`config.mk`:
```
export PLATFORM = ihp-sg13g2
export DESIGN_NAME = regfile_wr_arbiter_flat
export DESIGN_NICKNAME = d
export VERILOG_FILES = /design/src/rtl/regfile_wr_arbiter_if.sv /design/src/rtl/regfile_wr_arbiter.sv /design/src/flat_wrapper.sv
export SDC_FILE = /design/constraint.sdc
export NUM_CORES = 1
export LEC_CHECK = 0
export BUFFER_PORTS_ARGS = -buffer_cell sg13g2_buf_1
export CAP_MARGIN = 10
export CORE_MARGIN = 20
export CORE_UTILIZATION = 42
export CTS_CLUSTER_SIZE = 6
export DETAILED_ROUTE_END_ITERATION = 10
export PLACE_DENSITY_LB_ADDON = 0.05
export SLEW_MARGIN = 20
export SYNTH_ARGS = -nofsm -noshare
export SYNTH_HDL_FRONTEND = slang
export SYNTH_SLANG_ARGS = --single-unit
export TNS_END_PERCENT = 30
```
`constraint.sdc`:
```
create_clock -name clk -period 1.4 [get_ports clk]
set_input_delay 0.07 -clock clk [delete_from_list [all_inputs] [get_ports clk]]
set_output_delay 0.07 -clock clk [all_outputs]
set_load 0.02 [all_outputs]
```
`src/rtl/regfile_wr_arbiter_if.sv`:
```
// Write-port bundle between four register-file requesters and the
// round-robin write arbiter. The master side belongs to the requesters
// and the slave side belongs to the arbiter.
interface regfile_wr_arbiter_if;
    logic         iEna;     // arbiter enable, high = grants allowed
    logic [3:0]   iReq;     // request per requester k, bit k
    logic [19:0]  iAddr;    // requester k address in bits [5k+4:5k]
    logic [127:0] iWdata;   // requester k data in bits [32k+31:32k]
    logic [3:0]   oGnt;     // one-hot grant, high for the WRITE cycle
    logic [31:0]  oWe;      // one-hot register-file write enable
    logic [31:0]  oWdata;   // granted write data
    logic         oValid;   // high during WRITE, even for register 0
    logic         oBusy;    // high while in WRITE

    modport master (
        output iEna, iReq, iAddr, iWdata,
        input  oGnt, oWe, oWdata, oValid, oBusy
    );

    modport slave (
        input  iEna, iReq, iAddr, iWdata,
        output oGnt, oWe, oWdata, oValid, oBusy
    );
endinterface

```
`src/rtl/regfile_wr_arbiter.sv`:
```
// Round-robin write arbiter for a 32-entry register file with four
// requesters. A grant produces a single WRITE cycle followed by at least
// one IDLE cycle. Every output comes straight from a flop; register 0 is
// hard-wired, so a write to it is granted and flagged valid but produces
// no write enable.
module regfile_wr_arbiter (
    input  logic                 clk,
    input  logic                 rst,
    regfile_wr_arbiter_if.slave  bus
);

    typedef enum logic [0:0] {
        ST_IDLE  = 1'b0,
        ST_WRITE = 1'b1
    } state_t;

    state_t       state_q;
    logic [1:0]   ptr_q;
    logic [3:0]   gnt_q;
    logic [31:0]  we_q;
    logic [31:0]  wdata_q;
    logic         valid_q;
    logic         busy_q;

    logic         found_s;
    logic [1:0]   win_s;
    logic [1:0]   idx_s;
    logic [4:0]   win_addr_s;
    logic [31:0]  win_data_s;

    // Decode a register address into a one-hot write enable; register 0
    // is read-only, so its enable is suppressed.
    function automatic logic [31:0] decode_we(input logic [4:0] addr);
        logic [31:0] we;
        if (addr == 5'd0) begin
            we = 32'h0000_0000;
        end else begin
            we = 32'h0000_0001 << addr;
        end
        return we;
    endfunction

    // One-hot encoding of a requester index.
    function automatic logic [3:0] onehot4(input logic [1:0] k);
        return 4'b0001 << k;
    endfunction

    // Round-robin search starting at ptr; the first requester asking wins.
    always_comb begin
        found_s = 1'b0;
        win_s   = 2'd0;
        idx_s   = 2'd0;
        for (int i = 0; i < 4; i++) begin
            idx_s = ptr_q + i[1:0];
            if (!found_s && bus.iReq[idx_s]) begin
                found_s = 1'b1;
                win_s   = idx_s;
            end else begin
                found_s = found_s;
            end
        end
    end

    // Steer the winning requester's address and data slices.
    always_comb begin
        win_addr_s = 5'd0;
        win_data_s = 32'h0000_0000;
        case (win_s)
            2'd0: begin
                win_addr_s = bus.iAddr[4:0];
                win_data_s = bus.iWdata[31:0];
            end
            2'd1: begin
                win_addr_s = bus.iAddr[9:5];
                win_data_s = bus.iWdata[63:32];
            end
            2'd2: begin
                win_addr_s = bus.iAddr[14:10];
                win_data_s = bus.iWdata[95:64];
            end
            2'd3: begin
                win_addr_s = bus.iAddr[19:15];
                win_data_s = bus.iWdata[127:96];
            end
            default: begin
                win_addr_s = 5'd0;
                win_data_s = 32'h0000_0000;
            end
        endcase
    end

    // Two-state grant FSM with registered outputs; requests are only
    // sampled in IDLE, and WRITE always lasts exactly one cycle.
    always_ff @(posedge clk or posedge rst) begin
        if (rst) begin
            state_q <= ST_IDLE;
            ptr_q   <= 2'd0;
            gnt_q   <= 4'b0000;
            we_q    <= 32'h0000_0000;
            wdata_q <= 32'h0000_0000;
            valid_q <= 1'b0;
            busy_q  <= 1'b0;
        end else begin
            case (state_q)
                ST_IDLE: begin
                    if (bus.iEna && found_s) begin
                        state_q <= ST_WRITE;
                        ptr_q   <= win_s + 2'd1;
                        gnt_q   <= onehot4(win_s);
                        we_q    <= decode_we(win_addr_s);
                        wdata_q <= win_data_s;
                        valid_q <= 1'b1;
                        busy_q  <= 1'b1;
                    end else begin
                        state_q <= ST_IDLE;
                        gnt_q   <= 4'b0000;
                        we_q    <= 32'h0000_0000;
                        valid_q <= 1'b0;
                        busy_q  <= 1'b0;
                    end
                end
                ST_WRITE: begin
                    state_q <= ST_IDLE;
                    gnt_q   <= 4'b0000;
                    we_q    <= 32'h0000_0000;
                    valid_q <= 1'b0;
                    busy_q  <= 1'b0;
                end
                default: begin
                    state_q <= ST_IDLE;
                    gnt_q   <= 4'b0000;
                    we_q    <= 32'h0000_0000;
                    valid_q <= 1'b0;
                    busy_q  <= 1'b0;
                end
            endcase
        end
    end

    assign bus.oGnt   = gnt_q;
    assign bus.oWe    = we_q;
    assign bus.oWdata = wdata_q;
    assign bus.oValid = valid_q;
    assign bus.oBusy  = busy_q;

endmodule

```
`src/flat_wrapper.sv`:
```
// flat-port wrapper written by rule: the top's interface ports become plain ports
module regfile_wr_arbiter_flat 
  (clk, rst, bus_iEna, bus_iReq, bus_iAddr, bus_iWdata, bus_oGnt, bus_oWe, bus_oWdata, bus_oValid, bus_oBusy);
  regfile_wr_arbiter_if bus_i ();
  input  logic clk;
  input  logic rst;
  input wire logic [$bits(bus_i.iEna)-1:0] bus_iEna;
  input wire logic [$bits(bus_i.iReq)-1:0] bus_iReq;
  input wire logic [$bits(bus_i.iAddr)-1:0] bus_iAddr;
  input wire logic [$bits(bus_i.iWdata)-1:0] bus_iWdata;
  output wire logic [$bits(bus_i.oGnt)-1:0] bus_oGnt;
  output wire logic [$bits(bus_i.oWe)-1:0] bus_oWe;
  output wire logic [$bits(bus_i.oWdata)-1:0] bus_oWdata;
  output wire logic [$bits(bus_i.oValid)-1:0] bus_oValid;
  output wire logic [$bits(bus_i.oBusy)-1:0] bus_oBusy;
  assign bus_i.iEna = bus_iEna;
  assign bus_i.iReq = bus_iReq;
  assign bus_i.iAddr = bus_iAddr;
  assign bus_i.iWdata = bus_iWdata;
  assign bus_oGnt = bus_i.oGnt;
  assign bus_oWe = bus_i.oWe;
  assign bus_oWdata = bus_i.oWdata;
  assign bus_oValid = bus_i.oValid;
  assign bus_oBusy = bus_i.oBusy;
  regfile_wr_arbiter u_core (.clk(clk), .rst(rst), .bus(bus_i));
endmodule
```
Word level (Yosys, flattened, before mapping) --
Index checks and enable logic that the tools add are counted. W data, S select, Z words.
Storage, ports and cells: register bits after elaboration 71, input port bits 155
Cells by class: add/subtract/negate cells 4, shifts and indexed selects 2, muxes and demuxes 25, equal/unequal tests 3, order comparisons 4, bitwise gates (word level) 1, reductions and logical operators 10
Operators by type and width (number):
- $pmux W32 S4 | 1
- $mux W32 | 2
- $pmux W32 S2 | 1
- $shl A1 B5 Y32 const A | 1
- $pmux W5 S4 | 1
- $lt A2 B3 Y1 const B | 4
- $mux W1 | 9
- $bmux W1 S2 | 4
- $mux W2 | 4
- $pmux W4 S2 | 1
- $logic_not A5 Y1 | 1
- $add A2 B1 Y2 const B | 2
- $add A2 B2 Y2 const B | 2
- $eq A2 B2 Y1 const B | 2
- $logic_and A1 B1 Y1 | 4
- $mux W4 | 1
- $shl A1 B2 Y4 const A | 1
- $logic_not A1 Y1 | 3
- $eq A2 B1 Y1 const B | 1
- $logic_not A2 Y1 | 1
- $pmux W1 S2 | 1
- $reduce_and A2 Y1 | 1
- $not A1 Y1 | 1

Longest topological paths before layout --
Gate-level depths: netlist (run 1).
word-level depth 18, depth in mapped cells 10, mapped depth without buffers 6

Worst setup path before layout (run 1) --
Ideal clock, no wire load.
kind reg2reg, from register u_core.ptr_q[1], to register u_core.we_q[25], in the netlist u_core.bus.oWe[25], required time 1266 ps, arrival time 1386 ps, stages on the path, launching flop included 10, library setup time 134 ps, setup slack -120 ps, path through dfrbpq_1 > buf_8 > nand2_2 > a221oi_1 > nor2_1 > buf_2 > buf_2 > mux4_1 > nand3_1 > nor3_1
On the way: word-level cells in the longest chain between the ends 18
RTL lines:
- start, declared | line regfile_wr_arbiter.sv:18 | logic [1:0] ptr_q;
- start signal, assigned | line regfile_wr_arbiter.sv:108 | ptr_q <= win_s + 2'd1;
- parallel branches: the longest is 16 deep, another holds $add A2 B1 Y2
- $mux W32 * | line regfile_wr_arbiter.sv:106 | if (bus.iEna && found_s) begin
- $pmux W32 S2 * | line regfile_wr_arbiter.sv:104 | case (state_q)
- end signal, assigned | line regfile_wr_arbiter.sv:110 | we_q <= decode_we(win_addr_s);
- end, declared | line regfile_wr_arbiter.sv:20 | logic [31:0] we_q;
Every way passes the cells marked *. The select of a mux whose other input is x is not followed. A chain may end at the register's enable or synchronous reset.

Final worst setup path (run 1) --
from register u_core.ptr_q[1], to register u_core.we_q[17], in the netlist u_core.bus.oWe[17]
The elaborated chain is that of the path after synthesis.

==> results of run 1 <==
==> final timing paths <==
kind | from | slack (ns) | cells after the start | to
max in group asynchronous | rst | 0.56 | 5 | u_core.bus.oGnt[0]
worst min-delay path | bus_iWdata[87] | 0.01 | 4 | u_core.bus.oWdata[23]
worst max-delay path | u_core.ptr_q[1] | -0.03 | 10 | u_core.bus.oWe[17]
min in group asynchronous | rst | 0.38 | 3 | u_core.bus.oWdata[21]
worst max register to register | u_core.ptr_q[1] | -0.03 | 10 | u_core.bus.oWe[17]
worst min register to register | u_core.bus.oWdata[16] | 0.30 | 2 | u_core.bus.oWdata[16]
==> cell families after synthesis <==
family	after synthesis	synth area share, %
mux	40	13.0
simple gates	136	16.9
flops	70	50.3
buf+inv	51	5.46
compound gates	84	14.3
other cells	1	0.106
==> cell usage after synthesis <==
cell and n:
sg13g2_dfrbpq_1 70, sg13g2_nor2_1 54, sg13g2_a21oi_1 38, sg13g2_a221oi_1 36, sg13g2_and2_1 34, sg13g2_mux2_1 32, sg13g2_buf_1 22, sg13g2_inv_1 22
sg13g2_nor3_1 12, sg13g2_nand3_1 11, sg13g2_nor2b_1 10, sg13g2_mux4_1 8, sg13g2_o21ai_1 6, sg13g2_buf_2 5, sg13g2_nand2b_1 5, sg13g2_a21o_1 4
sg13g2_nand3b_1 3, sg13g2_buf_8 2, sg13g2_nand2_1 2, sg13g2_nand4_1 2, sg13g2_nand2_2 1, sg13g2_or2_1 1, sg13g2_or3_1 1, sg13g2_tielo 1
==> worst reg2reg max path: cells and delay by family (launching register included) <==
family	cells	stage delay, ns
AOI/OAI and AO/OA	2	0.32
DFF	1	0.22
buffers and inverters	4	0.46
and+or+nand+nor	4	0.31
==> registers in the layout, indices dropped and copies added (netlist names) <==
register	cells
u_core.bus.oWe	31
u_core.bus.oGnt	4
u_core.ptr_q	2
u_core.state_q	1
u_core.bus.oWdata	32
==> routing by layer <==
layer | vias to the layer above | wire, um
Metal1 | 2140 | -
Metal2 | 1823 | 11200
Metal3 | 62 | 9430
Metal4 | 0 | 364
Metal5 | - | 0
==> cell type report <==
class / instances / area [um2]
fillers: 757 / 4850
inverters: 22 / 122
clock buffers: 22 / 428
clock inverters: 10 / 54.4
multi-input cells: 260 / 3100
tie cells: 1 / 7.26
flip-flops and latches: 70 / 3430
repair buffers: 359 / 3400
==> through the flow <==
step | cell area [um2] | setup WS, ns | utilization [%]
2_1_floorplan | 6830 | -0.0753 | -
3_3_place_gp | 9050 | -0.116 | 58.8
3_5_place_dp | 9050 | -0.134 | 58.8
4_1_cts | 10300 | -0.0228 | 67.1
5_1_grt | 10500 | -0.118 | 68.5
6_report | 10500 | -0.0269 | 68.5
==> timing repair <==
| action | CTS | global route |
|---|---|---|
| pin swaps | 16 | 21 |
| endpoints found under the setup margin | 47 | 63 |
| setup buffers | 9 | 8 |
| hold buffers | 38 | 1 |
| endpoints found under the hold margin | 32 | 1 |
| gates resized for setup | 20 | 27 |
==> power by group through the flow <==
stage	Combinational (mW)	Clock [mW]	Sequential [mW]
detailed placement	1.81	0	3.19
global placement	1.79	0	3.18
finish	2.03	1.50	3.17
global route	2.20	1.62	3.19
floorplan	0.917	0	3.35
CTS	1.94	1.53	3.17
==> reports/metrics.sh, run 1 <==
TOTALPOWERFINAL_mW=6.70
SHARE_OF_FINAL_LAYOUT_STANDARD_CELLS_STRONGER_THAN_DRIVE_STRENGTH_1_PCT=12.4
CRITPATHREQUIREDTIME_NS=1.62
NUMBER_OF_SINKS_ON_THE_CLOCK_NET=70
TOTAL_SWITCHING_POWER_mW=1.69
VIA_PER_INST=5.41
OUTCOME='finished with violations'
COMB_POWER_SHARE_PCT=30.3
TRITONCTS='built'
FINALCLOCKSKEW_NS=0.00513
CELL_WITH_THE_LARGEST_STAGE_DELAY_ON_THE_WORST_PATH='sg13g2_dfrbpq_2'
POWER.STATIC_LEAKAGE_nW=380
CRIT_TYPE='reg2reg'
CRIT_FAMILY='buffers and inverters'
MOST-COMMON-LAYOUT-CELLS='273 x sg13g2_buf_1, 68 x sg13g2_dfrbpq_1, 47 x sg13g2_nor2_1, 39 x sg13g2_dlygate4sd3_1'
DETAIL_ROUTE.ITER0.VIOLATIONS=169
CLKLATENCYLATEPIN_NS=0.34
TIMING.CRITICAL_PATH.MODE_CELL='sg13g2_buf_2'
CP-START-KIND='register'
WIRELENGTH_UM=21000
GRT_FIRST_PASS_WIRELENGTH_UM=31500
TOTAL_GR_OVERFLOW=0
NETS=886
CP_DATA_ARRIVAL_TIME_NS=1.64
POWER_PER_CELL_AREA_mW_PER_MM2=636
DPL.HPWL_UM=16900
GRT_START_MAX_NET_PINS=17
MOST_FREQUENT_STANDARD_CELL_IN_THE_LAYOUT_EXCLUDING_FILL_AND_TAP_CELLS='sg13g2_buf_1'
GRT_SETUP_UNREPAIRED='true'
PORT_BUFFERS=223
DRC=0
DRT-PASS1-ITER-COUNT=4
VIA_COUNT_OF_THE_FIRST_GLOBAL_ROUTING_PASS=4294
CRITICAL_PATH.CELL_CHAIN='nand2_2 -> a221oi_1 -> buf_2 -> buf_2 -> nand3b_1 -> nand3_1 -> a221oi_1 -> buf_2 -> buf_8 -> nor2b_2'
MAX-VDD-IR-DROP_mV=13.3
FLOW.AREA_GROWTH_FROM_SYNTHESIS_PCT=54.6
HOLD-WORST-SLACK_NS=0.0129
YOSYS.AREA.TOP_TYPE_SHARE_PCT=50.3
GLOBAL_ROUTING_S_BUSIEST_LAYER='Metal2'
WELL_TAP_COUNT=0
YOSYS.AREA.TOP_TYPE='sg13g2_dfrbpq_1'
MAXIMUM_FANOUT_ALONG_THE_WORST_PATH=6
INTERNAL_POWER_mW=5.01
ANTENNADIODECOUNT=0
CLOCK-ROOT-BUFFER='sg13g2_buf_4'
CLOCK.FMAX_GHz=0.701
POST_SYNTH.CELL_AREA_AVG_UM2=17.8
FINAL_CRITICAL_PATH_SETUP_SLACK_NS=-0.0269
WORST_SLEW_PIN_SLEW_NS=0.238
YS.WARNINGS.COUNT=1
HTREE_NUM_LEVELS=4
NETSWITCHINGFRACTION_PCT=25.2
DETAIL-ROUTE-ANTENNA-NETS=0
SYNTH.LIB_CELLS_USED.DISTINCT=24
TRITONCTS.NUM_BUFFERS=17
MAXSLEWHEADROOM_PCT=90.5
GRT.METAL2_USAGE_PCT=25.1
DIE_X_UM=167
USE_METAL3_PCT=16.3
MAX_CAP_VIOLATIONS=0
FP.COREAREA_MM2=0.0154
LAYOUT_WORST_PATH_CYCLE_SHARE_PCT=102
FIN_CRIT_NS=1.43
FINALNONFILLERCELLS=744
TOP_LEVEL_PORTS=225
GP_CONGESTION=0.600
CTSLONGESTPATHBUFFERS=2
DIE_H_UM=167
FAILED_CHECKS='max-fanout violations, negative setup slack'
CLKPWRFRAC_PCT=22.4
NETLIST_TOP_CELLS_AREA='sg13g2_dfrbpq_1 50%, sg13g2_mux2_1 8.5%, sg13g2_a221oi_1 7.7%'
PROPORTION_OF_POWER_DRAWN_BY_FLIP_FLOPS_AND_LATCHES_PCT=47.3
CTS.CLK_SLEW.WORST_PATHS_NS=0.03
FINALHOLDVIOLATIONS=0
FP.DIEAREA_MM2=0.0280
CRITICAL_PATH.N_BUFFERS_INVERTERS=4
FINALSETUPVIOLCOUNT=11
GLOBAL_ROUTE.USAGE.METAL4_PCT=0.178
END_KIND='register'
FLOORPLAN.INITIALDENSITY_PCT=44.3
SYNTH.NET_COUNT=537
MAX_FANOUT_VIOLATION_COUNT=1
DETAILROUTE.VIA_COUNT=4025
DP_CELLS=657
GRTUSAGETOTAL_PCT=10.1
ANTENNA_VIOLATIONS_BEFORE_REPAIR=0
HOLD_PATH_CLASS='in2reg'
SYNTH_SEQUENTIAL_AREA_RATIO_PCT=50.3
WL_PER_CELL_UM=28.2
CP_SLOWEST_STAGE_DELAY_NS=0.22
SYN-CELL-AREA_MM2=0.00682
NUMBER_OF_PINS_WITH_NEGATIVE_MAX_SLEW_SLACK_IN_THE_FINAL_REPORT=0
NUM_ROWS=32
POSTSYNTHCELLCOUNT=382
POSTSYNTHREGISTERBITS=70
FIN_TNS_SETUP_NS=-0.149
Power figures use the tool's default switching activity.
==> inputs of run 2 (changes only) <==
ABC_AREA = 1   (was not set)
==> reports/metrics.sh, run 2 <==
MULTIINPUTGATEAREA_MM2=0.00316  # +2.0%
MAX_CAP_VIOLATIONS=0  # unchanged
MAXSLEWHEADROOM_PCT=91.2  # +0.64 points
DPL.HPWL_UM=16800  # -0.61%
SYNTH_SEQUENTIAL_AREA_RATIO_PCT=50.7  # +0.45 points
DRT-PASS1-ITER-COUNT=4  # unchanged
DETAILROUTE.VIA_COUNT=4492  # +12%
FLOW.AREA_GROWTH_FROM_SYNTHESIS_PCT=56.4
FINALCLOCKSKEW_NS=0.00623  # +0.00110 ns
FLOORPLAN.INITIALDENSITY_PCT=44.3  # about the same
NETS=976  # +10%
STDCELL_AREA_MM2=0.0106  # +0.33%
WIRELENGTH_UM=20900  # -0.56%
CP_DATA_ARRIVAL_TIME_NS=1.92  # +0.28 ns
WELL_TAP_COUNT=0  # unchanged
FAILED_CHECKS='max-fanout violations, negative setup slack'
TOTAL_GR_OVERFLOW=0  # unchanged
HOLD_PATH_CLASS='in2reg'
TRITONCTS.NUM_BUFFERS=17  # unchanged
CLOCK.FMAX_GHz=0.578  # -18%
CTSLONGESTPATHBUFFERS=2  # unchanged
SHARE_OF_FINAL_LAYOUT_STANDARD_CELLS_STRONGER_THAN_DRIVE_STRENGTH_1_PCT=19.9  # +7.5 points
MOST_FREQUENT_STANDARD_CELL_IN_THE_LAYOUT_EXCLUDING_FILL_AND_TAP_CELLS='sg13g2_buf_1'
FINALCOREUTILIZATION_PCT=69.2  # +0.75 points
VIA_COUNT_OF_THE_FIRST_GLOBAL_ROUTING_PASS=4576  # +6.6%
PORT_BUFFERS=223  # unchanged
FP.DIEAREA_MM2=0.0278  # -0.65%
POST-SYNTH-TOP-COUNT-CELL='sg13g2_nand2_1'
DIE_H_UM=167  # -0.33%
FINALHOLDVIOLATIONS=0  # unchanged
CTS.CLK_SLEW.WORST_PATHS_NS=0.03  # about the same
NUM_ROWS=32  # unchanged
FINAL_CRITICAL_PATH_SETUP_SLACK_NS=-0.331  # -0.304 ns
CLKLATENCYLATEPIN_NS=0.33  # about the same
FIN_CRIT_NS=1.73  # +0.304 ns
FILL_CELLS=798  # +5.4%
MAXIMUM_FANOUT_ALONG_THE_WORST_PATH=7  # +1
POSTSYNTHCELLCOUNT=451  # +18%
DETAIL-ROUTE-ANTENNA-NETS=0  # unchanged
TRITONCTS='built'
FIN_TNS_SETUP_NS=-15.78  # -15.63 ns
YOSYS.AREA.TOP_TYPE='sg13g2_dfrbpq_1'
TOP_LEVEL_PORTS=225  # unchanged
SYN-CELL-AREA_MM2=0.00676  # -0.85%
MAX_FANOUT_VIOLATION_COUNT=1  # unchanged
FINALSETUPVIOLCOUNT=64  # +53
ANTENNA_VIOLATIONS_BEFORE_REPAIR=0  # unchanged
GRTUSAGETOTAL_PCT=9.91  # -0.23 points
DRC=0  # unchanged
WL_PER_CELL_UM=25.0  # -11%
POSTSYNTHREGISTERBITS=70  # unchanged
END_KIND='register'
VIA_PER_INST=5.39  # -0.44%
LAYOUT_WORST_PATH_CYCLE_SHARE_PCT=124  # +22 points
CRIT_TYPE='reg2reg'
DPL-INSTANCE-AREA_MM2=0.00918  # +1.4%
LARGEST_REG_FLOPS=32  # unchanged
MOST-COMMON-LAYOUT-CELLS='318 x sg13g2_buf_1, 69 x sg13g2_dfrbpq_1, 64 x sg13g2_a22oi_1, 53 x sg13g2_nand2_1, 38 x sg13g2_buf_8'
GRT_SETUP_UNREPAIRED='true'
ANTENNADIODECOUNT=0  # unchanged
OUTCOME='finished with violations'
NUMBER_OF_SINKS_ON_THE_CLOCK_NET=70  # unchanged
POST_SYNTH.CELL_AREA_AVG_UM2=15.0  # -16%
SYNTH_TOP_FLOP_CELL='sg13g2_dfrbpq_1'
SYNTH.NET_COUNT=606  # +13%
DETAIL_ROUTE.ITER0.VIOLATIONS=181  # +7.1%
GRT_FIRST_PASS_WIRELENGTH_UM=31300  # -0.43%
SYNTH.TOP_CELLS.BY_COUNT='79 x sg13g2_nand2_1, 70 x sg13g2_dfrbpq_1, 64 x sg13g2_a22oi_1'
GRT_START_MAX_NET_PINS=17  # unchanged
GP_CONGESTION=0.641  # +6.8%
YS.WARNINGS.COUNT=1  # unchanged
YOSYS.AREA.TOP_TYPE_SHARE_PCT=50.7  # +0.45 points
NUMBER_OF_PINS_WITH_NEGATIVE_MAX_SLEW_SLACK_IN_THE_FINAL_REPORT=0  # unchanged
SYNTH.LIB_CELLS_USED.DISTINCT=24  # unchanged
WORST_SLEW_PIN_SLEW_NS=0.222  # -0.0160 ns
CRITPATHREQUIREDTIME_NS=1.59  # -0.03 ns
CLOCK-ROOT-BUFFER='sg13g2_buf_4'
REGAREA_MM2=0.00343  # about the same
NETLIST_TOP_CELLS_AREA='sg13g2_dfrbpq_1 51%, sg13g2_a22oi_1 10%, sg13g2_nand2_1 8.5%'
FP.COREAREA_MM2=0.0153  # -0.75%
CP-START-KIND='register'
DIE_X_UM=167  # -0.33%
HTREE_NUM_LEVELS=4  # unchanged
run 2: timing repair:
action | CTS | global route
setup buffers | 27 | 15
endpoints found under the setup margin | 64 | 68
hold endpoints to repair | 4 | 1
pin swaps | 39 | 43
hold buffers | 1 | 1
resized for setup | 59 | 44
run 2: worst paths after layout:
kind                       slack (ns)                    end                   from  cells past startpoint
setup / recovery                -0.33     u_core.bus.oWe[12]        u_core.ptr_q[0]                     18
hold reg to reg                  0.29  u_core.bus.oWdata[18]  u_core.bus.oWdata[18]                      2
setup reg to reg                -0.33     u_core.bus.oWe[12]        u_core.ptr_q[0]                     18
hold / removal                   0.03  u_core.bus.oWdata[19]         bus_iWdata[19]                      4
max in group asynchronous        0.54     u_core.bus.oWe[23]                    rst                      5
min in group asynchronous        0.36     u_core.bus.oWe[27]                    rst                      3
run 2: logic make-up after synthesis:
group / share of synthesized area, %
compound gates: 15.9
xor+xnor: 0.430
buf+inv: 6.44
flops: 50.7
other cells: 0.107
simple gates: 26.4
run 2: per-stage QoR:
step	hold slack [ns]	worst slack [ns]	instances
after floorplan	0.262	-0.0787	451
after global placement	0.281	-0.332	758
after detailed placement	0.286	-0.378	758
after CTS	0.00783	-0.268	818
after global routing	0.00531	-0.480	834
final	0.0267	-0.331	834
run 2: area by class of cell:
type                            instances  area share [%]
Tie cell                                1          0.0686
Multi-Input combinational cell        326            29.9
Clock inverter                         10           0.515
Clock buffer                           22            4.05
Sequential cell                        70            32.4
Timing Repair Buffer                  378            31.4
Inverter                               27            1.66
run 2: critical path: stages, from the launching register on:
cell and delay [ns]:
sg13g2_dfrbpq_2 0.21, sg13g2_buf_8 0.10, sg13g2_inv_8 0.03, sg13g2_nand2_2 0.04, sg13g2_nand2_2 0.07, sg13g2_inv_2 0.04, sg13g2_nand2_2 0.06, sg13g2_nor2_2 0.07
sg13g2_nand2_2 0.06, sg13g2_nand3_1 0.05, sg13g2_nand2_2 0.10, sg13g2_buf_2 0.11, sg13g2_nand2_2 0.07, sg13g2_buf_1 0.08, sg13g2_o21ai_1 0.06, sg13g2_nor2_1 0.10
sg13g2_buf_1 0.10, sg13g2_nand2_2 0.10, sg13g2_nor3_1 0.14
run 2: routing by layer:
layer   routed length [um]  track usage [%]  part of all wire (%)
Metal3                8890             15.0                    43
Metal5                  13                0                 0.062
Metal2               11200             25.9                    54
Metal4                 763                0                   3.7
Power of run 2 is left out: the tool's default activity adds up to more than one toggle a clock period on the data nets, which glitch-free logic cannot reach.
==> inputs of run 3 (changes only) <==
CORE_UTILIZATION = 47   (was 42)
clock period = 1.89 ns   (was 1.4 ns; I/O delays follow)
==> reports/metrics.sh, run 3 (synthesized netlist as in run 2, its figures left out) <==
TOP_LAYER='Metal4'
WIRELENGTH_UM=19800  # -5.0%
CP-START-KIND='register'
FIN_CRIT_NS=1.77  # +0.0426 ns
DPL.HPWL_UM=16600  # -1.4%
STDCELL_AREA_MM2=0.00936  # -12%
FINALHOLDVIOLATIONS=0  # unchanged
MAXIMUM_FANOUT_ALONG_THE_WORST_PATH=8  # +1
DIE_X_UM=160  # -4.2%
NUMBER_OF_BUFFERS_ADDED_TO_FIX_HOLD_VIOLATIONS_AFTER_CTS=0  # -1
FILL_CELLS=752  # -5.8%
GP_CONGESTION=0.618  # -3.5%
MULTIINPUTGATEAREA_MM2=0.00294  # -6.8%
TOP_LEVEL_PORTS=225  # unchanged
DRT-PASS1-ITER-COUNT=4  # unchanged
FP.DIEAREA_MM2=0.0256  # -8.1%
NETS=903  # -7.5%
FINALSETUPVIOLCOUNT=0  # -100%
ANTENNA_VIOLATIONS_BEFORE_REPAIR=0  # unchanged
NUMBER_OF_PINS_WITH_NEGATIVE_MAX_SLEW_SLACK_IN_THE_FINAL_REPORT=0  # unchanged
FINALCLOCKSKEW_NS=0.00427  # -0.00196 ns
DETAIL_ROUTE.ITER0.VIOLATIONS=224  # +24%
MAX_CAP_VIOLATIONS=0  # unchanged
NUMBER_OF_SINKS_ON_THE_CLOCK_NET=70  # unchanged
MOST-COMMON-LAYOUT-CELLS='282 x sg13g2_buf_1, 72 x sg13g2_nand2_1, 68 x sg13g2_dfrbpq_1, 64 x sg13g2_a22oi_1, 37 x sg13g2_a21oi_1'
CRITPATHREQUIREDTIME_NS=2.09  # +0.50 ns
WL_PER_CELL_UM=26.2  # +4.8%
CLKLATENCYLATEPIN_NS=0.33  # about the same
DETAILROUTE.VIA_COUNT=4163  # -7.3%
DRC=0  # unchanged
ROUTED-WL-METAL4_UM=486  # -36%
VIA_COUNT_OF_THE_FIRST_GLOBAL_ROUTING_PASS=4231  # -7.5%
TOTAL_GR_OVERFLOW=0  # unchanged
DIE_H_UM=160  # -4.2%
GRT_FIRST_PASS_WIRELENGTH_UM=29300  # -6.3%
NUM_ROWS=31  # -3.1%
FLOW.AREA_GROWTH_FROM_SYNTHESIS_PCT=38.4
WL_METAL2_UM=10700  # -4.7%
TRITONCTS='built'
WORST_SLEW_PIN_SLEW_NS=0.284  # +0.0623 ns
HOLD_PATH_CLASS='in2reg'
FLOORPLAN.INITIALDENSITY_PCT=48.3  # +4.0 points
TRITONCTS.NUM_BUFFERS=17  # unchanged
PORT_BUFFERS=223  # unchanged
LAYOUT_WORST_PATH_CYCLE_SHARE_PCT=93.9  # -30 points
HTREE_NUM_LEVELS=4  # unchanged
FIN_TNS_SETUP_NS=0  # +15.78 ns
CLOCK-ROOT-BUFFER='sg13g2_buf_4'
MAX_FANOUT_VIOLATION_COUNT=1  # unchanged
LARGEST_REG_FLOPS=32  # unchanged
FAILED_CHECKS='max-fanout violations'
END_KIND='register'
DPL-INSTANCE-AREA_MM2=0.00863  # -6.0%
GRT_START_MAX_NET_PINS=17  # unchanged
METAL3WIRELENGTH_UM=8670  # -2.5%
MOST_FREQUENT_STANDARD_CELL_IN_THE_LAYOUT_EXCLUDING_FILL_AND_TAP_CELLS='sg13g2_buf_1'
CLOCK.FMAX_GHz=0.564  # -2.4%
VIA_PER_INST=5.51  # +2.2%
CRIT_TYPE='reg2reg'
CP_DATA_ARRIVAL_TIME_NS=1.98  # +0.06 ns
CTS.CLK_SLEW.WORST_PATHS_NS=0.03  # about the same
GRTUSAGETOTAL_PCT=10.2  # +0.26 points
REGAREA_MM2=0.00343  # about the same
MAXSLEWHEADROOM_PCT=88.7  # -2.5 points
SHARE_OF_FINAL_LAYOUT_STANDARD_CELLS_STRONGER_THAN_DRIVE_STRENGTH_1_PCT=9.66  # -10 points
GRT_SETUP_UNREPAIRED='true'
DETAIL-ROUTE-ANTENNA-NETS=0  # unchanged
WELL_TAP_COUNT=0  # unchanged
FP.COREAREA_MM2=0.0140  # -8.3%
CTSLONGESTPATHBUFFERS=2  # unchanged
OUTCOME='finished with violations'
ANTENNADIODECOUNT=0  # unchanged
run 3: timing repair:
action | CTS | global route
pin swaps | 5 | 16
setup buffers | 8 | 13
gates resized for setup | 5 | 28
cloned | 0 | 0
setup endpoints to repair | 42 | 63
endpoints found under the hold margin | 0 | 0
run 3: layer usage:
metal	vias up	global-route usage (%)
Metal1	2187	-
Metal2	1882	25.9
Metal3	94	15.9
Metal4	0	0.0708
Metal5	-	0
run 3: worst max-delay path: stages, from the launching register on:
cell,delay (ns)
sg13g2_dfrbpq_2,0.20
sg13g2_buf_8,0.09
sg13g2_nand2_1,0.07
sg13g2_nand2_2,0.08
sg13g2_inv_1,0.05
sg13g2_nand2_2,0.06
sg13g2_nor2_1,0.07
sg13g2_nand2_1,0.08
sg13g2_nand3_1,0.06
sg13g2_nand2_2,0.12
sg13g2_buf_8,0.12
sg13g2_buf_2,0.09
sg13g2_nand3_1,0.04
sg13g2_nand2_1,0.06
sg13g2_nor2_2,0.12
sg13g2_nand3_1,0.17
sg13g2_buf_1,0.11
sg13g2_nor2_1,0.05
run 3: path summary, 6_finish.rpt:
check	from	to	slack [ns]	depth (start not counted)
min in group asynchronous	rst	u_core.bus.oWe[7]	0.18	3
worst max register to register	u_core.ptr_q[0]	u_core.bus.oWe[20]	0.12	17
worst min register to register	u_core.bus.oWdata[23]	u_core.bus.oWdata[23]	0.30	2
max in group asynchronous	rst	u_core.bus.oWdata[31]	1.37	4
worst min-delay path	bus_iWdata[23]	u_core.bus.oWdata[23]	0.06	4
worst max-delay path	u_core.ptr_q[0]	u_core.bus.oWe[20]	0.12	17
run 3: cell type report:
| type | instances | share of cell area [%] |
|---|---|---|
| Clock buffer | 17 | 4.19 |
| Clock inverter | 10 | 0.582 |
| Inverter | 27 | 1.82 |
| Multi-Input combinational cell | 326 | 31.5 |
| Sequential cell | 70 | 36.7 |
| Tie cell | 1 | 0.0776 |
| Timing Repair Buffer | 305 | 25.2 |
run 3: metrics by stage:
step           utilization, %  setup slack [ns]  cells  hold WS (ns)
3_5_place_dp             61.6           -0.0445    708         0.286
2_1_floorplan               -             0.367    451         0.286
3_3_place_gp             61.6            0.0589    708         0.284
6_report                 66.8             0.116    756        0.0562
4_1_cts                  65.4           0.00633    743        0.0400
5_1_grt                  66.8           -0.0465    756        0.0478
Power of run 3 is left out for the same reason.
